[config.mk]
export PLATFORM = asap7
export DESIGN_NAME = seletor_destino_pipe
export DESIGN_NICKNAME = d
export VERILOG_FILES = /design/src/rtl/seletor_destino_pipe.sv
export SDC_FILE = /design/constraint.sdc
export NUM_CORES = 1
export LEC_CHECK = 0
export ABC_AREA = 1
export BUFFER_PORTS_ARGS = -buffer_cell BUFx2_ASAP7_75t_R
export CAP_MARGIN = 30
export CORE_MARGIN = 1
export CORE_UTILIZATION = 49
export CORNER = BC
export DETAILED_ROUTE_END_ITERATION = 10
export GPL_TIMING_DRIVEN = 0
export PLACE_DENSITY = 0.82
export SETUP_SLACK_MARGIN = 40.0
export SYNTH_ARGS = -nofsm -noshare
export SYNTH_HDL_FRONTEND = slang
export SYNTH_SLANG_ARGS = --single-unit
[constraint.sdc]
# times in ps, capacitances in fF
create_clock -name clock -period 140 [get_ports clock]
set_input_delay 14 -clock clock [delete_from_list [all_inputs] [get_ports clock]]
set_output_delay 14 -clock clock [all_outputs]
set_load 3 [all_outputs]
[src/rtl/seletor_destino_pipe.sv]
// Write-destination select (rt / rd / link) for the pipelined datapath, with a
// stall/flush-aware destination pipeline and decode-stage conflict detection.
module seletor_destino_pipe #(
  parameter int REG_BITS = 5,
  parameter int STAGES   = 3,
  parameter int LINK_REG = 31
) (
  input  logic                clock,
  input  logic                reset,
  input  logic [REG_BITS-1:0] instrucao20_16,
  input  logic [REG_BITS-1:0] instrucao15_11,
  input  logic [1:0]          controle,
  input  logic                escreve_reg,
  input  logic                avanca,
  input  logic                descarta,
  input  logic [REG_BITS-1:0] fonte_a,
  input  logic [REG_BITS-1:0] fonte_b,
  output logic [REG_BITS-1:0] escrita_registrador,
  output logic [REG_BITS-1:0] destino_wb,
  output logic                escrita_wb,
  output logic                conflito_a,
  output logic                conflito_b,
  output logic [STAGES-1:0]   estagio_a,
  output logic [STAGES-1:0]   estagio_b
);

  logic [STAGES-1:0]               valid_q, valid_d;
  logic [STAGES-1:0][REG_BITS-1:0] dest_q, dest_d;

  logic [REG_BITS-1:0] sel;
  logic                cand_valid;
  logic [REG_BITS-1:0] cand_dest;

  always_comb begin
    sel = '0;
    case (controle)
      2'b00:   sel = instrucao20_16;
      2'b01:   sel = instrucao15_11;
      2'b10:   sel = REG_BITS'(LINK_REG);
      default: sel = '0;
    endcase
    // register 0 is a sink, so it is never tracked as a destination
    cand_valid = escreve_reg & ~descarta & (controle != 2'b11) & (sel != '0);
    cand_dest  = cand_valid ? sel : '0;
  end

  always_comb begin
    valid_d = valid_q;
    dest_d  = dest_q;
    if (avanca) begin
      valid_d[0] = cand_valid;
      dest_d[0]  = cand_dest;
      for (int i = 1; i < STAGES; i++) begin
        valid_d[i] = valid_q[i-1];
        dest_d[i]  = dest_q[i-1];
      end
    end else if (descarta) begin
      valid_d[0] = 1'b0;
      dest_d[0]  = '0;
    end
  end

  always_ff @(posedge clock or posedge reset) begin
    if (reset) begin
      valid_q <= '0;
      dest_q  <= '0;
    end else begin
      valid_q <= valid_d;
      dest_q  <= dest_d;
    end
  end

  // oldest-to-youngest scan so the youngest match wins
  always_comb begin
    estagio_a = '0;
    estagio_b = '0;
    for (int i = STAGES - 1; i >= 0; i--) begin
      if (valid_q[i] && dest_q[i] == fonte_a && fonte_a != '0) begin
        estagio_a    = '0;
        estagio_a[i] = 1'b1;
      end
      if (valid_q[i] && dest_q[i] == fonte_b && fonte_b != '0) begin
        estagio_b    = '0;
        estagio_b[i] = 1'b1;
      end
    end
    conflito_a = |estagio_a;
    conflito_b = |estagio_b;
  end

  assign escrita_registrador = sel;
  assign destino_wb          = dest_q[STAGES-1];
  assign escrita_wb          = valid_q[STAGES-1];

endmodule

==> results of run 1 <==
through the flow:
step	util	worst slack [ps]	power [uW]	area (um2)	cells
after floorplan	-	-12.9	326	26.2	219
after global placement	0.617	-29.2	369	30.6	311
after detailed placement	0.617	-30.0	371	30.6	311
after CTS	0.669	-63.7	518	33.2	330
after global routing	0.693	-68.2	550	34.4	341
final	0.693	-62.5	534	34.4	341
registers in the layout, indices dropped and copies added (netlist names):
signal      count
dest_q         10
destino_wb      5
valid_q         3
cells in the mapped netlist (all sizes together) (2+ instances only):
cell type  count
INV           38
NOR2          26
NOR3           3
AOI22          2
OA21          10
NAND3          5
BUF           12
OAI21         10
XNOR2          7
AND3           2
AO22           5
DFFASRHQN     18
XOR2          13
AND2           4
AO21          10
NAND2         33
cell type report:
type	count	area, um2	share of cell area
timing repair buffer	66	6.14	0.178
clock buffer	4	0.394	0.0114
tie	18	0.787	0.0229
buffer	12	1.53	0.0445
inverter	38	1.88	0.0547
multi-input combinational	133	15.3	0.446
tap	52	1.52	0.0441
sequential	18	6.82	0.198
placed cells by master, fill, tap and decap left out, types with 2 or more instances in the layout:
master       instances
INVx1               23
NAND2x2              4
AND2x2               2
NAND3x1              5
NOR3x1               2
NOR2x1              22
AND3x1               2
XNOR2x2              6
AO21x1              10
OA21x2              10
TIEHIx1             18
BUFx6f              14
AOI22x1              2
BUFx12f              2
DFFASRHQNx1         18
BUFx2               27
OAI21x1             10
NOR2x2               4
BUFx3               37
XOR2x2              13
INVx2               15
AO22x1               5
AND2x4               2
NAND2x1             29
worst min-delay path, stage by stage:
cell    delay, ps
BUFx4f         13
NOR2x1          9
AO21x1         12
report_power, final:
group	switching, uW	total [uW]	internal [uW]
clock network	59.7	121	61.1
logic	120	258	138
registers	16.5	156	139
total	196	534	338
cells by family after synthesis:
group	share of synthesized area
XOR/XNOR	0.130
buffers and inverters	0.117
other	0.00176
flip-flops	0.275
AO/OA/AOI/OAI	0.175
AND/OR/NAND/NOR	0.301
layer usage:
metal | vias to the layer above | track usage
M7 | - | 0
M3 | 124 | 0.158
M6 | 0 | 0
M2 | 982 | 0.162
M4 | 11 | 0.0324
M5 | 0 | 0.0209
M1 | 765 | -
final timing paths:
path                       cells after the start       endpoint          start
max                                            7     conflito_a      dest_q[4]
min                                            3      dest_q[9]         avanca
max reg2reg                                    4  destino_wb[3]  destino_wb[3]
min reg2reg                                    1     valid_q[0]     valid_q[0]
max in group asynchronous                      2      dest_q[9]          reset
min in group asynchronous                      2      dest_q[1]          reset
timing repair:
| action | CTS | global route |
|---|---|---|
| setup endpoints to repair | 20 | 30 |
| resized for setup | 37 | 7 |
| pin swaps | 8 | 12 |
| setup buffers | 15 | 11 |
==> results.yml, run 1 <==
detailed_routing:
  wl_m3_um: 241
  via_per_inst: 5.52
  wl_m2_um: 175
  wl_m4_um: 59
  vias: 1882
  post_drt_wl_per_cell_um: 1.43
  drcViolationCount: 0
  routed_wirelength_um: 489
  ant_nets: 0
  drtIter0Drc: 53
  first_pass_iters: 3
  top_layer_used: "M5"
synthesis:
  netlist_instances: 202
  synth_top_area_share: 0.275
  avgSynthCellArea_um2: 0.123
  synth-seq-cells: 18
  synth-async-reset-ratio: 1.00
  seq_area_frac_synth: 0.275
  synth.area.top_cells: "DFFASRHQNx1 28%, NAND2x1 11%, XOR2x2 8.4%"
  yosysWarnings: 1
  synth_flop_cell: "DFFASRHQNx1"
  synth_top_cell_by_area: "DFFASRHQNx1"
  ys_types: 26
  syn_area_um2: 24.8
finish:
  nets: 317
  insertedDiodeCount: 0
  area_growth_pct: 38.8
  drive_above_1_share: 0.484
  nFillCells: 267
floorplan:
  fp.dieArea_um2: 83.0
  core.rowCount: 26
  initial_core_util: 0.499
  die_x_um: 9.11
  pin_count: 46
  core-area_um2: 49.7
  die_h_um: 9.11
sta:
  final_max_slew_viol_count: 0
  min_period_ps: 203
  clock.fmax_ghz: 4.94
  setup_tns_ps: -487
  setup_viol: 12
  setup_ws_ps: -62.5
  worst_hold_slack_ps: 2.56
  worst_pin_slew_ps: 109
  hold_violations: 0
  skew_ps: 1.63
  timing.final.crit_share: 1.45
  rsz0062_at_grt: "true"
  max_slew_margin: 0.660
cts:
  clk_latency_ps: 33
  clk_pin_slew_ps: 22
  numCtsBuffers: 3
  cts-root-buf: "BUFx2"
  cts_tree: "done"
  hold_buffers: 0
  cts_buffer_depth: 2
  cts.sink_count: 18
  htreeDepth: 1
setup_path:
  crit_required_ps: 126
  crit_top_cell: "NOR2x2"
  crit_family: "simple AND/OR/NAND/NOR gates"
  cp.arrival_ps: 189
  critical_path_class: "register to output port"
  endpoint_kind: "output port"
  cp_slowest_cell: "DFFASRHQNx1"
  rrSetupSlack_ps: 14
  crit_chain: "OR2x2 > AND3x1 > NAND2x1 > NOR2x2 > NOR2x2 > NAND2x2 > BUFx6f"
  crit_path_start_kind: "register"
  critPathMaxFanout: 4
  path_buf_inv: 1
  cpPeakStageDelay_ps: 56
grt:
  grt_usage: 0.0769
  grt_first_pass_wirelength_um: 804
  grt_pass1_vias: 1836
  grt.overflow.total: 0
  grt_max_degree: 19
power:
  leakage_uw: 0.0214
  powerDensity_nw_per_um2: 15500
  ir_drop_v: 0.00364
job:
  drv_cap: 0
placement:
  port_buffers: 40
  place_congestion: 0.541
  dpl.hpwl_um: 385
worst_hold_path:
  hp-class: "primary input to register"
run_status:
  status: "complete, but fails checks"
  violations: "setup timing"
Note: power is estimated with default switching activity, not from simulation.
==> run 2: changes to the inputs <==
CORE_UTILIZATION = 40   (was 49)
PLACE_DENSITY = 0.7   (was 0.82)
==> run 2 against run 1 <==
The flow still finishes with violations (setup timing). Clock-buffer cell count is the same. Clock power about the same. Combinational power fell by 4%. Non-clock buffer count decreased by 7. Setup slack lost 3.5 ps. Worst hold slack improved by 1.1 ps. Register-to-register slack improved by 13 ps. Cell count fell by 0.88%. Critical path type unchanged. Largest power group unchanged.
==> results.yml, run 2 (synthesis gave the netlist of run 1 again) <==
run_status:
  status: "complete, but fails checks"
  violations: "setup timing"
grt:
  grt_max_degree: 19
  grt_usage: 0.0615
  grt_pass1_vias: 1737
  grt_first_pass_wirelength_um: 780
  grt.overflow.total: 0
floorplan:
  core-area_um2: 59.2
  die_h_um: 9.87
  core.rowCount: 28
  fp.dieArea_um2: 97.4
  die_x_um: 9.87
  initial_core_util: 0.419
  pin_count: 46
setup_path:
  rrSetupSlack_ps: 27
  crit_family: "simple AND/OR/NAND/NOR gates"
  path_buf_inv: 2
  cpPeakStageDelay_ps: 57
  cp.arrival_ps: 192
  crit_required_ps: 126
  critPathMaxFanout: 4
  cp_slowest_cell: "DFFASRHQNx1"
  crit_chain: "BUFx3 > NAND2x1 > NAND3x1 > NOR2x2 > NAND2x2 > NAND2x1 > NOR2x1 > BUFx3"
  crit_path_start_kind: "register"
  critical_path_class: "register to output port"
  endpoint_kind: "output port"
cts:
  cts.sink_count: 18
  numCtsBuffers: 3
  htreeDepth: 1
  cts-root-buf: "BUFx2"
  clk_pin_slew_ps: 22
  clk_latency_ps: 32
  cts_buffer_depth: 2
  cts_tree: "done"
  hold_buffers: 0
power:
  seq_power_share: 0.297
  ir_drop_v: 0.00395
  clkPwrFrac: 0.229
  swShare: 0.365
  p_comb_frac: 0.474
  p_switching_uw: 191
  powerDensity_nw_per_um2: 15400
  p_int_uw: 332
  leakage_uw: 0.0208
sta:
  final_max_slew_viol_count: 0
  setup_viol: 13
  worst_hold_slack_ps: 3.63
  min_period_ps: 206
  setup_ws_ps: -66.0
  max_slew_margin: 0.659
  skew_ps: 1.63
  timing.final.crit_share: 1.47
  hold_violations: 0
  worst_pin_slew_ps: 109
  clock.fmax_ghz: 4.85
  rsz0062_at_grt: "true"
finish:
  insertedDiodeCount: 0
  area_growth_pct: 36.6
  layout_commonest_cell: "BUFx3"
  fin_area_um2: 33.9
  drive_above_1_share: 0.472
  regMostFlops: "dest_q"
  mostFrequentLayoutCells: "32 x BUFx3, 29 x NAND2x1, 26 x BUFx2"
  final_util: 0.572
  nFillCells: 341
  nets: 310
  largest_register_ffs: 10
detailed_routing:
  wl_m2_um: 190
  wl_m3_um: 224
  first_pass_iters: 3
  vias: 1752
  post_drt_wl_per_cell_um: 1.36
  wl_m4_um: 38
  via_per_inst: 5.18
  ant_nets: 0
  drtIter0Drc: 36
  drcViolationCount: 0
  routed_wirelength_um: 460
placement:
  port_buffers: 40
  dpl_cell_area_um2: 30.7
  dpl.hpwl_um: 385
  place_congestion: 0.534
job:
  drv_cap: 0
worst_hold_path:
  hp-class: "primary input to register"
==> run 2: changes by cell type in the layout (fill, tap and decap cells not counted) <==
cell	before	now
BUFx3	37	32
INVx2	15	13
AO22x1	5	4
AO22x2	0	1
BUFx2	27	26
BUFx6f	14	13
INVx1	23	24
INVx3	0	1
==> run 2: final cells by class <==
type,count,area [um2],share of cell area
buffer,12,1.53,0.0452
timing repair buffer,59,5.48,0.162
inverter,38,1.88,0.0555
tap,56,1.63,0.0482
tie,18,0.787,0.0232
multi-input combinational,133,15.3,0.453
clock buffer,4,0.394,0.0116
sequential,18,6.82,0.201
==> run 2: final timing paths <==
check                      depth (start not counted)     startpoint       endpoint
max reg2reg                                        3  destino_wb[3]  destino_wb[3]
min reg2reg                                        1     valid_q[0]     valid_q[0]
min                                                3         avanca     valid_q[1]
max in group asynchronous                          2          reset      dest_q[5]
max                                                8      dest_q[4]   estagio_b[2]
min in group asynchronous                          2          reset      dest_q[0]
==> run 2: worst register-to-register path, stage delays in order (launching register included) <==
cell         delay [ps]
DFFASRHQNx1          57
INVx1                17
BUFx3                15
OA21x2               14
==> run 2: what timing repair did <==
item / in CTS / in global routing
endpoints found under the setup margin: 20 / 30
pin swaps: 10 / 8
gates resized for setup: 37 / 7
setup buffers: 15 / 4
==> run 2: routing by layer <==
layer / global-route usage / part of all wire
M7: 0 / 0
M6: 0 / 0
M5: 0.0172 / 0.015
M4: 0.0190 / 0.083
M3: 0.125 / 0.49
M2: 0.137 / 0.41
==> run 2: power by group through the flow <==
stage          Sequential, uW  Combinational [uW]  Clock (uW)
3_3_place_gp              161                 209           0
2_1_floorplan             158                 168           0
5_1_grt                   156                 258         128
3_5_place_dp              161                 210           0
4_1_cts                   156                 241         122
6_report                  155                 248         120
==> run 2: metrics by stage <==
step	total power [uW]	std cells	worst slack (ps)	setup TNS (ps)
3_5_place_dp	371	315	-30.9	-204
4_1_cts	519	334	-64.4	-509
2_1_floorplan	326	219	-12.9	-56.2
5_1_grt	542	338	-71.5	-587
6_report	523	338	-66.0	-510
3_3_place_gp	370	315	-30.5	-197
==> run 3: changes to the inputs <==
CORE_UTILIZATION = 35   (was 40)
PLACE_DENSITY = 0.63   (was 0.7)
==> run 3 against run 2 <==
The flow still finishes with violations (setup timing). Sequential share of layout area decreased by 0.22 points. Clock skew decreased by 0.72 ps. Non-clock buffer count increased by 4. Clock power decreased by 29%. Via count increased by 2.9%. Total power decreased by 4.9%. Setup slack improved by 2.1 ps. Core utilization decreased by 6.7 points. Cell count increased by 2.1%. Maximum frequency increased by 1.0%.
==> results.yml, run 3 (synthesis gave the netlist of run 1 again) <==
placement:
  dpl_cell_area_um2: 30.9
  dpl.hpwl_um: 398
  port_buffers: 40
  place_congestion: 0.543
sta:
  final_max_slew_viol_count: 0
  clock.fmax_ghz: 4.90
  setup_ws_ps: -63.9
  max_slew_margin: 0.661
  timing.final.crit_share: 1.46
  skew_ps: 0.904
  worst_hold_slack_ps: 4.33
  rsz0062_at_grt: "true"
  setup_viol: 11
  min_period_ps: 204
  worst_pin_slew_ps: 108
  hold_violations: 0
  setup_tns_ps: -495
worst_hold_path:
  hp-class: "primary input to register"
  min-delay-start: "avanca"
  holdPathEnd: "destino_wb[4]"
  hold_depth: 3
finish:
  largest_register_ffs: 10
  insertedDiodeCount: 0
  mostFrequentLayoutCells: "33 x BUFx3, 29 x NAND2x1, 27 x BUFx2"
  fin_area_um2: 34.2
  area_growth_pct: 38.2
  nets: 314
  layout_commonest_cell: "BUFx3"
  regMostFlops: "dest_q"
  drive_above_1_share: 0.477
setup_path:
  cp_slowest_cell: "DFFASRHQNx1"
  cp.arrival_ps: 190
  crit_family: "simple AND/OR/NAND/NOR gates"
  r2r_start: "destino_wb[3]"
  cpPeakStageDelay_ps: 57
  crit_top_cell: "NOR2x2"
  endpoint_kind: "output port"
  r2r_end: "destino_wb[3]"
  crit_required_ps: 126
  rrSetupSlack_ps: 17
  critical_path_class: "register to output port"
  path_buf_inv: 1
  rr_worst_depth: 4
  crit_path_start_kind: "register"
  crit_chain: "OR2x2 > AND3x1 > NAND2x1 > NOR2x2 > NOR2x2 > NAND2x2 > BUFx6f"
  critPathMaxFanout: 4
cts:
  clk_pin_slew_ps: 21
  cts_tree: "done"
  htreeDepth: 1
  clk_latency_ps: 32
  numCtsBuffers: 3
  cts-root-buf: "BUFx2"
  cts_buffer_depth: 2
  cts.sink_count: 18
  hold_buffers: 0
floorplan:
  core-area_um2: 67.8
  fp.dieArea_um2: 108
  initial_core_util: 0.366
  pin_count: 46
  die_x_um: 10.4
  die_h_um: 10.4
  core.rowCount: 30
grt:
  grt_usage: 0.0580
  grt_pass1_vias: 1755
  grt_first_pass_wirelength_um: 813
  grt_max_degree: 19
  grt.overflow.total: 0
detailed_routing:
  ant_nets: 0
  wl_m2_um: 188
  routed_wirelength_um: 491
  drtIter0Drc: 30
  wl_m4_um: 50
  drcViolationCount: 0
  first_pass_iters: 2
  vias: 1802
  via_per_inst: 5.22
  wl_m3_um: 244
  post_drt_wl_per_cell_um: 1.42
job:
  drv_cap: 0
power:
  leakage_uw: 0.0208
  p_total_uw: 497
  ir_drop_v: 0.00395
  powerDensity_nw_per_um2: 14500
run_status:
  violations: "setup timing"
  status: "complete, but fails checks"
## run 3: cell count changes in the layout (fill, tap and decap cells not counted), sizes merged
cell / before / now
BUF: 75 / 78
## run 3: repair_timing
action                                  in CTS  in global routing
gates resized for setup                     36                  8
pin swaps                                    6                 12
endpoints found under the setup margin      19                 31
setup buffers                               13                 10
## run 3: final cells by class
cell class	instances	area [um2]
inverters	38	1.87
multi-input cells	133	15.3
repair buffers	63	5.93
plain buffers	12	1.53
well taps	60	1.75
clock buffers	3	0.219
tie cells	18	0.787
fillers	374	33.5
flip-flops and latches	18	6.82
## run 3: how the worst max path moves through the flow
stage / cells after the start / start / to
global placement: 7 / dest_q[6] / conflito_a
floorplan: 6 / dest_q[6] / estagio_b[2]
detailed placement: 8 / dest_q[4] / estagio_b[2]
CTS: 7 / dest_q[6] / conflito_a
global route: 7 / dest_q[4] / conflito_a
finish: 7 / dest_q[4] / conflito_a
## run 3: tightest hold or removal path, delay by kind of cell
kind | cells | cell delay (ps)
buf+inv | 1 | 13
compound gates | 1 | 12
simple gates | 1 | 9
## run 3: report_power, final
group / switching, uW / total [uW] / internal, uW
combinational: 119 / 257 / 138
sequential: 15.8 / 155 / 139
clock: 56.1 / 85.4 / 29.3
total: 191 / 497 / 306
## run 3: through the flow
step	util	instances	setup slack (ps)
finish	0.505	345	-63.9
global route	0.505	345	-70.7
CTS	0.489	335	-64.1
detailed placement	0.455	319	-31.2
global placement	0.455	319	-30.6
floorplan	-	219	-12.9
## run 3: layer usage
layer,share of wire,global-route usage
M7,0,0
M6,0,0
M5,0.016,0.0135
M4,0.10,0.0248
M3,0.50,0.121
M2,0.38,0.122
